`src/rtl/vga_timing_gen.sv`:
```
// Raster timing generator: shadowed H/V timing, sync polarity control,
// pixel-fetch latency compensation, built-in test patterns and a sticky
// underflow flag for late buffer data.
module vga_timing_gen #(
    parameter int HW        = 11,
    parameter int VW        = 10,
    parameter int CW        = 4,
    parameter int REQ_LAT   = 1,
    parameter int BAR_SHIFT = 6
) (
    input  logic            clk,
    input  logic            resetn,
    input  logic            en_i,
    input  logic [HW-1:0]   h_total_i,
    input  logic [HW-1:0]   h_sync_i,
    input  logic [HW-1:0]   h_act_start_i,
    input  logic [HW-1:0]   h_act_end_i,
    input  logic [VW-1:0]   v_total_i,
    input  logic [VW-1:0]   v_sync_i,
    input  logic [VW-1:0]   v_act_start_i,
    input  logic [VW-1:0]   v_act_end_i,
    input  logic            hs_pol_i,
    input  logic            vs_pol_i,
    input  logic [1:0]      mode_i,
    input  logic [3*CW-1:0] solid_i,
    input  logic [3*CW-1:0] data_i,
    input  logic            data_valid_i,
    input  logic            underflow_clr_i,
    output logic            data_req_o,
    output logic [CW-1:0]   red_o,
    output logic [CW-1:0]   green_o,
    output logic [CW-1:0]   blue_o,
    output logic            hsync_o,
    output logic            vsync_o,
    output logic            de_o,
    output logic            frame_start_o,
    output logic            underflow_o
);

    localparam int unsigned LAT = REQ_LAT;

    typedef enum logic [1:0] {
        MODE_BUFFER  = 2'd0,
        MODE_BARS    = 2'd1,
        MODE_SOLID   = 2'd2,
        MODE_CHECKER = 2'd3
    } mode_t;

    // Per-pixel information travelling alongside the fetch latency.
    typedef struct packed {
        logic       hs;
        logic       vs;
        logic       act;
        logic       fs;
        mode_t      mode;
        logic [2:0] bar;
        logic       chk;
    } stage_t;

    logic [HW-1:0]   h_tot, h_sync, h_as, h_ae;
    logic [VW-1:0]   v_tot, v_sync, v_as, v_ae;
    logic            hs_pol, vs_pol;
    mode_t           mode;
    logic [3*CW-1:0] solid;

    logic [HW-1:0]   h_cnt;
    logic [VW-1:0]   v_cnt;
    logic            run;
    logic            h_wrap, v_wrap, frame_end;

    stage_t          s0;
    stage_t          pipe [LAT];
    stage_t          sl;

    logic [CW-1:0]   pix_r, pix_g, pix_b;
    logic            under;

    assign run       = resetn && en_i;
    // A total below 2 pins the counter at 0, so it wraps every cycle.
    assign h_wrap    = (h_tot < HW'(2)) || (h_cnt == h_tot - HW'(1));
    assign v_wrap    = (v_tot < VW'(2)) || (v_cnt == v_tot - VW'(1));
    assign frame_end = h_wrap && v_wrap;
    assign sl        = pipe[LAT-1];

    // Shadow timing/mode: track inputs while idle, otherwise reload only at the last pixel of a frame.
    always_ff @(posedge clk) begin
        if (!run || frame_end) begin
            h_tot  <= h_total_i;
            h_sync <= h_sync_i;
            h_as   <= h_act_start_i;
            h_ae   <= h_act_end_i;
            v_tot  <= v_total_i;
            v_sync <= v_sync_i;
            v_as   <= v_act_start_i;
            v_ae   <= v_act_end_i;
            hs_pol <= hs_pol_i;
            vs_pol <= vs_pol_i;
            mode   <= mode_t'(mode_i);
            solid  <= solid_i;
        end
    end

    // Raster position counters.
    always_ff @(posedge clk) begin
        if (!run) begin
            h_cnt <= '0;
            v_cnt <= '0;
        end else if (h_wrap) begin
            h_cnt <= '0;
            v_cnt <= v_wrap ? '0 : v_cnt + VW'(1);
        end else begin
            h_cnt <= h_cnt + HW'(1);
        end
    end

    // Stage-0 decode of the current raster position.
    always_comb begin
        s0      = '0;
        s0.hs   = h_cnt < h_sync;
        s0.vs   = v_cnt < v_sync;
        s0.act  = (h_cnt >= h_as) && (h_cnt < h_ae) && (v_cnt >= v_as) && (v_cnt < v_ae);
        s0.fs   = (h_cnt == '0) && (v_cnt == '0);
        s0.mode = mode;
        s0.bar  = 3'((h_cnt - h_as) >> BAR_SHIFT);
        s0.chk  = 1'((h_cnt - h_as) >> BAR_SHIFT) ^ 1'((v_cnt - v_as) >> BAR_SHIFT);
    end

    assign data_req_o = s0.act && (mode == MODE_BUFFER) && run;

    // Delay line matching the buffer fetch latency; flushed whenever idle.
    always_ff @(posedge clk) begin
        if (!run) begin
            for (int unsigned i = 0; i < LAT; i++) pipe[i] <= '0;
        end else begin
            pipe[0] <= s0;
            for (int unsigned i = 1; i < LAT; i++) pipe[i] <= pipe[i-1];
        end
    end

    // Colour selection at the stage where buffer data arrives.
    always_comb begin
        pix_r = '0;
        pix_g = '0;
        pix_b = '0;
        under = 1'b0;
        if (sl.act) begin
            case (sl.mode)
                MODE_BUFFER: begin
                    if (data_valid_i) {pix_b, pix_g, pix_r} = data_i;
                    else              under = 1'b1;
                end
                MODE_BARS: begin
                    pix_r = {CW{~sl.bar[1]}};
                    pix_g = {CW{~sl.bar[2]}};
                    pix_b = {CW{~sl.bar[0]}};
                end
                MODE_SOLID: {pix_r, pix_g, pix_b} = solid;
                MODE_CHECKER: begin
                    pix_r = {CW{sl.chk}};
                    pix_g = {CW{sl.chk}};
                    pix_b = {CW{sl.chk}};
                end
                default: ;
            endcase
        end
    end

    // Registered pin outputs.
    always_ff @(posedge clk) begin
        if (!run) begin
            hsync_o       <= ~hs_pol_i;
            vsync_o       <= ~vs_pol_i;
            de_o          <= 1'b0;
            frame_start_o <= 1'b0;
            red_o         <= '0;
            green_o       <= '0;
            blue_o        <= '0;
        end else begin
            hsync_o       <= sl.hs ? hs_pol : ~hs_pol;
            vsync_o       <= sl.vs ? vs_pol : ~vs_pol;
            de_o          <= sl.act;
            frame_start_o <= sl.fs;
            red_o         <= pix_r;
            green_o       <= pix_g;
            blue_o        <= pix_b;
        end
    end

    // Sticky underflow flag; a new underflow wins over a clear.
    always_ff @(posedge clk) begin
        if (!resetn)                 underflow_o <= 1'b0;
        else if (run && under)       underflow_o <= 1'b1;
        else if (underflow_clr_i)    underflow_o <= 1'b0;
    end

endmodule

```
`config.mk`:
```
export PLATFORM = ihp-sg13g2
export DESIGN_NAME = vga_timing_gen
export DESIGN_NICKNAME = d
export VERILOG_FILES = /design/src/rtl/vga_timing_gen.sv
export SDC_FILE = /design/constraint.sdc
export NUM_CORES = 1
export LEC_CHECK = 0
export ABC_AREA = 1
export BUFFER_PORTS_ARGS = -buffer_cell sg13g2_buf_4
export CAP_MARGIN = 20
export CORE_MARGIN = 35
export CORE_UTILIZATION = 58
export DETAILED_ROUTE_END_ITERATION = 7
export PLACE_DENSITY = 0.83
export SLEW_MARGIN = 15
export SYNTH_ARGS = -nofsm -noshare
export SYNTH_HDL_FRONTEND = slang
export SYNTH_SLANG_ARGS = --single-unit
```
`constraint.sdc`:
```
create_clock -name clk -period 1.9 [get_ports clk]
set_input_delay 0.475 -clock clk [delete_from_list [all_inputs] [get_ports clk]]
set_output_delay 0.475 -clock clk [all_outputs]
set_load 0.01 [all_outputs]
```
After elaboration in Yosys (flattened, before gate mapping)
Memories as Yosys holds them, arrays and structs flattened.
Cells that the tools add are included.
{"block": "word_totals", "inputBits": 117, "regBits": 138, "out_inout_bits": 18, "mem_bits_rw": 10, "wordCells": 92, "n_memories": 1}
{"block": "op_classes", "n_lt_le_gt_ge": 8, "mux": 20, "n_reduce_logical": 21, "add_sub_neg": 6, "bitwise_logic": 9, "eq_ne": 5}
{"name": "pipe", "words": 1, "width": 10, "rd": 1, "rd_clocked_by_memory_dff": 0, "write_ports": 1, "line": "72", "source": "stage_t pipe [LAT];"}
{"cell": "case mux 4 bit (4 select lines)", "count": 3}
{"cell": "< comparator 11 bit", "count": 2}
{"cell": "< comparator 10 bit", "count": 2}
{"cell": "2-to-1 mux 10 bit", "count": 2}
{"cell": "2-to-1 mux 1 bit", "count": 12}
{"cell": "2-to-1 mux 4 bit", "count": 3}
{"cell": "adder 11 x 1 -> 11 bit (second input constant)", "count": 1}
{"cell": "equality test 11 bit", "count": 1}
{"cell": "greater-or-equal comparator 11 bit", "count": 1}
{"cell": "zero test 11 bit", "count": 1}
{"cell": "< comparator 11 x 2 -> 1 bit (second input constant)", "count": 1}
{"cell": "subtractor 11 x 1 -> 11 bit (second input constant)", "count": 1}
{"cell": "adder 10 x 1 -> 10 bit (second input constant)", "count": 1}
{"cell": "equality test 10 bit", "count": 1}
{"cell": "greater-or-equal comparator 10 bit", "count": 1}
{"cell": "zero test 10 bit", "count": 1}
{"cell": "< comparator 10 x 2 -> 1 bit (second input constant)", "count": 1}
{"cell": "OR reduction 10 bit", "count": 1}
{"cell": "subtractor 10 x 1 -> 10 bit (second input constant)", "count": 1}
{"cell": "logical AND 1 bit", "count": 9}
{"cell": "subtractor 9 bit", "count": 1}
{"cell": "NOT 1 bit", "count": 8}
{"cell": "subtractor 7 bit", "count": 1}
{"cell": "equality test 2 bit (second input constant)", "count": 2}
{"cell": "8 further kinds", "count": 11}

Logic depth before layout (Yosys ltp)
Gate-level depths: netlist of the first run.
{"block": "logic_depth", "ltp_word": 6, "depth_mapped": 19, "ltp_nobuf": 16}

Least setup slack after synthesis of the first run
OpenSTA, ideal clock, no wires.
{"block": "synth_timing", "path_type": "register -> output", "from": "register v_cnt[2]", "to": "output data_req_o", "slack_ns": 0.345, "arrival_time_ns": 1.080, "path_buffers": 1, "required_time_ns": 1.425, "stages_incl_launch_ff": 14, "cell_sequence": "dfrbpq_1 -> buf_2 -> inv_1 -> o21ai_1 -> o21ai_1 -> nand2_1 -> nand2_1 -> o21ai_1 -> nand2_1 -> nand2_1 -> nand2_1 -> nor2_1 -> nand2_1 -> nor3_1"}
{"block": "synth_between", "elab_chain_len": 5, "word_cells_on_any_way": 6, "classes_between": "2 x order compare; 4 x reduce/logical"}
{"item": "start: declaration", "line": "67", "source": "logic [VW-1:0] v_cnt;"}
{"item": "start signal: assignment", "line": "110", "source": "v_cnt <= v_wrap ? '0 : v_cnt + VW'(1);"}
{"item": "greater-or-equal comparator 10 bit", "line": "121", "source": "s0.act = (h_cnt >= h_as) && (h_cnt < h_ae) && (v_cnt >= v_as) && (v_cnt < v_ae);"}
{"item": "logical AND 1 bit", "line": "121"}
{"item": "logical AND 1 bit (*)", "line": "121"}
{"item": "logical AND 1 bit (*) (2 in series)", "line": "128", "source": "assign data_req_o = s0.act && (mode == MODE_BUFFER) && run;"}
{"item": "end: declaration", "line": "29", "source": "output logic data_req_o,"}
Mark *: on every way between the ends. The rest lies on a longest branch, timed or not.

Worst setup path in the final report of the first run
{"block": "layout_timing", "from": "register h_cnt[2]", "to": "output data_req_o"}
{"block": "layout_between", "elab_chain_len": 6, "word_cells_on_any_way": 7, "classes_between": "2 x order compare; 5 x reduce/logical"}
{"item": "start: declaration", "line": "66", "source": "logic [HW-1:0] h_cnt;"}
{"item": "start signal: assignment", "line": "112", "source": "h_cnt <= h_cnt + HW'(1);"}
{"item": "greater-or-equal comparator 11 bit or < comparator 11 bit (tied branches)", "line": "121"}
{"item": "logical AND 1 bit (*) (3 in series)", "line": "121"}
{"item": "logical AND 1 bit (*) (2 in series)", "line": "128"}
Marked as above.

==> impl_metrics.env, run 1 <==
export IMPL_run_status="finished with violations"
export IMPL_failed_checks="max-fanout violations, negative setup slack"
export IMPL_use_metal3_pct=14.06
export IMPL_synth_largest_area_cell="sg13g2_dfrbpq_1"
export IMPL_dp_final_hpwl_um=26540
export IMPL_antenna_cells_inserted=0
export IMPL_timing_critical_path_buf_inv=2
export IMPL_synth_area_per_cell_um2=15.01
export IMPL_detail_route_first_pass_iterations=4
export IMPL_std_cell_rows=42
export IMPL_fraction_of_metal2_tracks_used_by_global_routing_pct=19.26
export IMPL_worstSetupEndpointType="primary output"
export IMPL_stdcell_count=1423
export IMPL_worstPathRequired_ps=1420
export IMPL_n_fill_cell=1065
export IMPL_antenna_left=0
export IMPL_cp_common_cell="sg13g2_nand2_1"
export IMPL_fin_nets=1530
export IMPL_fmax_ghz=0.4875
export IMPL_route_vias_total=7772
export IMPL_hold_viol_final=0
export IMPL_vdd_ir_drop_max_uv=22100
export IMPL_maxSlewViolCount=0
export IMPL_clock_tree_root_cell="sg13g2_buf_8"
export IMPL_postLayoutCoreUtil_pct=79.42
export IMPL_synth_seq_area_share_pct=47.50
export IMPL_placed_cells=1331
export IMPL_largest_net_degree_at_the_start_of_global_routing=17
export IMPL_r2r_end="h_tot[8]"
export IMPL_number_of_global_route_vias_before_repair=7740
export IMPL_postLayoutSetupSlackWorst_ps=-151.1
export IMPL_grt_setup_unrepaired="true"
export IMPL_yosys_top_cells_count="230 x sg13g2_nand2_1, 148 x sg13g2_dfrbpq_1, 123 x sg13g2_nand3_1, 88 x sg13g2_nand2_2, 83 x sg13g2_inv_1"
export IMPL_grt_ovfl_total=0
export IMPL_fp_dieArea_um2=53930
export IMPL_timing_final_crit_share_pct=108.0
export IMPL_timing_critical_path_cells="inv_1, a22oi_1, o21ai_1, nand2_1, nand2_1, o21ai_1, nand2_1, nand2_2, nand3_1, nand2_1, nand2_2, nor3_2, buf_8"
export IMPL_synthesis_area_um2=15260
export IMPL_synth_most_common_cell="sg13g2_nand2_1"
export IMPL_setup_worst_path_start_class="register"
export IMPL_num_io_pins=135
export IMPL_rr_worst_depth=19
export IMPL_synth_top_cells_by_area="sg13g2_dfrbpq_1 48%, sg13g2_nand2_1 11%, sg13g2_nand3_1 7.3%, sg13g2_nand2_2 6.3%, sg13g2_xnor2_1 3.3%"
export IMPL_worstPathMaxFanout=6
export IMPL_clkLatencyLatePin_ps=370
export IMPL_synth_compound_area_share_pct=7.350
export IMPL_cts_buffers_inserted=49
export IMPL_critical_path_depth=13
export IMPL_worst_path_largest_cell_delay_ps=220
export IMPL_yosysTopAreaCellShare_pct=47.50
export IMPL_final_layout_size_suffix_gt1_share_pct=25.86
export IMPL_min_path_type="primary input to register"
export IMPL_critPathKind="register to primary output"
export IMPL_ctsHtreeMaxLevel=5
export IMPL_use_metal4_pct=0.06304
export IMPL_cpLargestDelayFamily="simple AND/OR/NAND/NOR gates"
export IMPL_die_y_extent_um=232.2
export IMPL_die_w_um=232.2
export IMPL_cts_clk_slew_worst_paths_ps=20
export IMPL_synthToLayoutAreaGrowth_pct=33.61
export IMPL_timing_final_crit_period_ps=2051
export IMPL_total_power_mw=9.183
export IMPL_finish_stage_setup_viols=1
export IMPL_tapcell_inserted=0
export IMPL_wire_length_of_the_first_global_routing_pass_um=51980
export IMPL_skew_ps=6.086
export IMPL_postSynthRegisterBits=148
export IMPL_synthesis_instances=1017
export IMPL_global_route_peak_usage_layer="Metal2"
export IMPL_clock_tree_sinks=148
export IMPL_cts_tree="done"
export IMPL_wl_metal2_um=16920
export IMPL_yosys_most_used_dff="sg13g2_dfrbpq_1"
export IMPL_grt_antenna_before_repair=0
export IMPL_ff2ff_setup_slack_ps=60
export IMPL_post_synth_mux_area_share_pct=0
export IMPL_timing_worst_slew_pin_value_ps=314.2
export IMPL_wl_um=34240
export IMPL_route_detailed_vias_per_inst=5.462
export IMPL_port_buffer_count=134
export IMPL_dr_first_iter_drc_count=450
export IMPL_yosysWarningCount=1
export IMPL_drc=0
export IMPL_p_leak_nw=495.2
export IMPL_dp_worst_setup_slack_ps=-59.38
export IMPL_floorplan_initialDensity_pct=59.44
export IMPL_synth_simple_gate_area_share_pct=31.83
export IMPL_track_usage_pct=8.233
export IMPL_yosys_area_share_xor_xnor_pct=3.709
export IMPL_gpl_final_weighted_congestion=0.5764
export IMPL_timing_max_cap_violations=0
export IMPL_area_of_the_core_um2=25680
export IMPL_critPathLaunch="h_cnt[2]"
export IMPL_number_of_hold_buffers_added_after_cts=0
export IMPL_routed_length_per_instance_um=24.06
export IMPL_wl_metal4_um=1295
export IMPL_synth_lib_cells_used_distinct=28
export IMPL_timing_max_slew_rel_slack_pct=87.47
export IMPL_power_density_cell_area_nw_per_um2=450.3
export IMPL_clockBufferDepth=3
export IMPL_master_of_the_slowest_instance_on_the_critical_path="sg13g2_dfrbpq_2"
export IMPL_synth_comb_area_leader="simple AND/OR/NAND/NOR gates"
export IMPL_worstReg2RegStart="h_tot[0]"
export IMPL_fanout_violations=1
export IMPL_fin_setup_tns_ps=-151.1
export IMPL_arrival_ps=1580
export IMPL_crit_end="data_req_o"
export IMPL_routed_length_on_metal3_um=16000
[layer usage]
layer	vias up	part of all wire, %
Metal5	-	0.096
Metal4	4	3.8
Metal3	230	47
Metal2	3459	49
Metal1	4079	-
[state kept, by name (all words and copies together) (netlist names), 11 cells and up]
name and count:
h_sync 11, h_cnt 11, h_tot 11, h_as 11
solid 12, h_ae 11
[power by group]
| part | internal, mW | switching, mW | total, mW |
|---|---|---|---|
| clock | 2.51 | 1.09 | 3.60 |
| combinational | 0.452 | 0.451 | 0.904 |
| sequential | 4.51 | 0.166 | 4.68 |
| total | 7.48 | 1.70 | 9.18 |
[tightest hold or removal path, delay by kind of cell]
kind                   cells  cell delay, ps
AO/OA/AOI/OAI              1              30
buffers and inverters      2              90
[through the flow]
step	cell area, um^2	hold WS (ps)
after floorplan	16330	246.4
after global placement	18360	253.6
after detailed placement	18360	263.6
after CTS	20050	230.7
after global routing	20400	237.4
final	20400	259.3
[timing repair]
action / CTS / global route
endpoints found under the setup margin: 58 / 99
resized for setup: 26 / 32
setup buffers: 5 / 27
pin swaps: 8 / 16
[area by class of cell]
cell class	instances	area, um^2	area share [%]
Sequential cell	148	7272	35.66
Timing Repair Buffer	262	3371	16.53
Tie cell	148	1074	5.266
Multi-Input combinational cell	720	6624	32.48
Clock inverter	12	65.32	0.3203
Clock buffer	49	1504	7.375
Inverter	84	484.4	2.375
[cells by family after synthesis]
kind of cell           after synthesis
AO/OA/AOI/OAI                      109
other                                1
XOR/XNOR                            39
buffers and inverters              148
flip-flops                         148
AND/OR/NAND/NOR                    572
[worst min-delay path by stage]
| stage | endpoint | depth (start not counted) | startpoint | slack, ps |
|---|---|---|---|---|
| after floorplan | frame_start_o | 1 | pipe[0][6] | 250 |
| after global routing | underflow_o | 3 | resetn | 240 |
| after CTS | underflow_o | 3 | resetn | 230 |
| final | underflow_o | 3 | resetn | 260 |
| after global placement | frame_start_o | 1 | pipe[0][6] | 250 |
| after detailed placement | frame_start_o | 1 | pipe[0][6] | 260 |
[placed cells by master, fill, tap and decap left out, drive strengths merged]
| cell type | Yosys | routed |
|---|---|---|
| xnor2 | 35 | 35 |
| nand2 | 318 | 318 |
| a221oi | 14 | 14 |
| inv | 84 | 96 |
| nor2b | 10 | 10 |
| nor4 | 7 | 7 |
| o21ai | 39 | 39 |
| a22oi | 32 | 32 |
| nand3 | 123 | 123 |
| xor2 | 4 | 4 |
| nor3 | 25 | 25 |
| nor2 | 68 | 68 |
| nand2b | 14 | 14 |
| nand4 | 3 | 3 |
| tiehi | 1 | 148 |
| and2 | 2 | 2 |
| a21oi | 24 | 24 |
| buf | 64 | 311 |
| dfrbpq | 148 | 148 |
| nand3b | 2 | 2 |
Power figures use the tool's default switching activity.
==> inputs of run 2 (changes only) <==
--- a/config.mk
+++ b/config.mk
@@ -8,7 +8,7 @@
 export ABC_AREA = 1
 export BUFFER_PORTS_ARGS = -buffer_cell sg13g2_buf_4
 export CAP_MARGIN = 20
-export CORE_MARGIN = 35
+export CORE_MARGIN = 20
 export CORE_UTILIZATION = 58
 export DETAILED_ROUTE_END_ITERATION = 7
 export PLACE_DENSITY = 0.83
==> impl_metrics.env, run 2 (synthesized netlist as in run 1, its figures left out) <==
export IMPL_run_status="finished with violations"
export IMPL_failed_checks="max-fanout violations, negative setup slack"
export IMPL_grt_setup_unrepaired="true"
export IMPL_register_area_um2=7268
export IMPL_timing_final_crit_period_ps=1993
export IMPL_grt_antenna_before_repair=0
export IMPL_postLayoutSetupSlackWorst_ps=-93.08
export IMPL_ff2ff_setup_slack_ps=100
export IMPL_finish_stage_setup_viols=1
export IMPL_multi_input_area_um2=6608
export IMPL_wl_um=31810
export IMPL_p_leak_nw=509.1
export IMPL_clock_tree_sinks=148
export IMPL_wire_length_of_the_first_global_routing_pass_um=50470
export IMPL_drc=0
export IMPL_skew_ps=6.402
export IMPL_timing_hold_worst_path_depth=3
export IMPL_hold_viol_final=0
export IMPL_vdd_ir_drop_max_uv=5740
export IMPL_floorplan_initialDensity_pct=59.44
export IMPL_grt_ovfl_total=0
export IMPL_die_y_extent_um=202.2
export IMPL_timing_max_cap_violations=0
export IMPL_n_fill_cell=1060
export IMPL_max_flop_register="solid"
export IMPL_timing_final_crit_share_pct=104.9
export IMPL_cts_tree="done"
export IMPL_min_from="resetn"
export IMPL_worstReg2RegStart="h_tot[0]"
export IMPL_die_w_um=202.2
export IMPL_number_of_global_route_vias_before_repair=7759
export IMPL_detail_route_first_pass_iterations=4
export IMPL_fin_nets=1518
export IMPL_fanout_violations=1
export IMPL_fmax_ghz=0.5017
export IMPL_largest_net_degree_at_the_start_of_global_routing=17
export IMPL_ctsHtreeMaxLevel=5
export IMPL_cts_buffers_inserted=49
export IMPL_final_layout_size_suffix_gt1_share_pct=25.02
export IMPL_min_path_type="primary input to register"
export IMPL_clkLatencyLatePin_ps=370
export IMPL_gpl_final_weighted_congestion=0.5685
export IMPL_track_usage_pct=10.49
export IMPL_placed_cells=1328
export IMPL_arrival_ps=1520
export IMPL_area_of_the_core_um2=25680
export IMPL_stdcell_count=1411
export IMPL_layout_commonest_cell="sg13g2_nand2_1"
export IMPL_worstPathMaxFanout=7
export IMPL_antenna_cells_inserted=0
export IMPL_worstSetupEndpointType="primary output"
export IMPL_fin_setup_tns_ps=-93.08
export IMPL_route_detailed_vias_per_inst=5.331
export IMPL_power_density_cell_area_nw_per_um2=454.6
export IMPL_timing_max_slew_rel_slack_pct=86.72
export IMPL_clock_tree_root_cell="sg13g2_buf_8"
export IMPL_dp_worst_setup_slack_ps=-21.13
export IMPL_setup_worst_path_start_class="register"
export IMPL_number_of_hold_buffers_added_after_cts=0
export IMPL_fp_dieArea_um2=40900
export IMPL_dr_first_iter_drc_count=427
export IMPL_antenna_left=0
export IMPL_tapcell_inserted=0
export IMPL_dp_final_hpwl_um=24310
export IMPL_total_power_mw=9.146
export IMPL_worstPathRequired_ps=1420
export IMPL_maxSlewViolCount=0
export IMPL_cts_clk_slew_worst_paths_ps=30
export IMPL_critPathKind="register to primary output"
export IMPL_commonest_non_fill_non_tap_cells_in_the_layout="227 x sg13g2_nand2_1, 148 x sg13g2_tiehi, 145 x sg13g2_buf_4, 138 x sg13g2_dfrbpq_1, 123 x sg13g2_nand3_1"
export IMPL_std_cell_rows=42
export IMPL_r2r_end="v_as[4]"
export IMPL_timing_worst_slew_pin_value_ps=332.9
export IMPL_clockBufferDepth=3
export IMPL_port_buffer_count=134
export IMPL_hold_path_endpoint="underflow_o"
export IMPL_final_hold_worst_slack_ps=257.3
export IMPL_num_io_pins=135
export IMPL_largest_register_ffs=12
export IMPL_route_vias_total=7522
export IMPL_synthToLayoutAreaGrowth_pct=31.81
export IMPL_routed_length_per_instance_um=22.54
export IMPL_rr_worst_depth=17
-- run 2: routing by layer --
layer   part of all wire [%]  vias up  routed length [um]  global-route usage [%]
Metal3                    46      203               14480                   17.45
Metal1                     -     4061                   -                       -
Metal5                  0.19        -                  60                       0
Metal2                    50     3251               15970                   25.23
Metal4                   4.1        7                1296                  0.1073
-- run 2: what timing repair did --
action,in CTS,in global routing
gates resized for setup,26,17
setup buffers,13,9
pin swaps,6,13
endpoints found under the setup margin,76,98
-- run 2: critical path, cell delays in order (launching register included) --
cell             delay (ps)
sg13g2_dfrbpq_1         290
sg13g2_inv_1             80
sg13g2_a22oi_1           80
sg13g2_nand2_1           80
sg13g2_o21ai_1           70
sg13g2_nand2_1          110
sg13g2_nand2_2           50
sg13g2_nand3_1           70
sg13g2_nand2_1           60
sg13g2_nand2_2           60
sg13g2_nor3_2            80
sg13g2_buf_4            120
-- run 2: power breakdown --
part | switching (mW) | internal [mW] | total [mW]
clock network | 1.09 | 2.51 | 3.60
logic | 0.445 | 0.428 | 0.873
registers | 0.161 | 4.51 | 4.67
total | 1.69 | 7.45 | 9.15
-- run 2: how the worst max path moves through the flow --
stage	from	endpoint	slack, ps
3_3_place_gp	v_tot[2]	v_ae[3]	20
4_1_cts	h_cnt[1]	data_req_o	-90
5_1_grt	h_cnt[1]	data_req_o	-220
6_report	h_cnt[4]	data_req_o	-90
3_5_place_dp	v_tot[4]	solid[4]	-20
2_1_floorplan	v_cnt[2]	data_req_o	350
-- run 2: per-stage QoR --
step                util (%)  instance area, um^2
floorplan                  -                16330
global placement       70.92                18210
detailed placement     70.92                18210
CTS                    77.75                19970
global route           78.35                20120
finish                 78.35                20120
-- run 2: layout make-up --
type	instances	area share, %
tie	148	5.339
multi-input combinational	720	32.84
timing repair buffer	250	15.53
sequential	148	36.13
clock inverter	12	0.3246
inverter	84	2.363
clock buffer	49	7.476
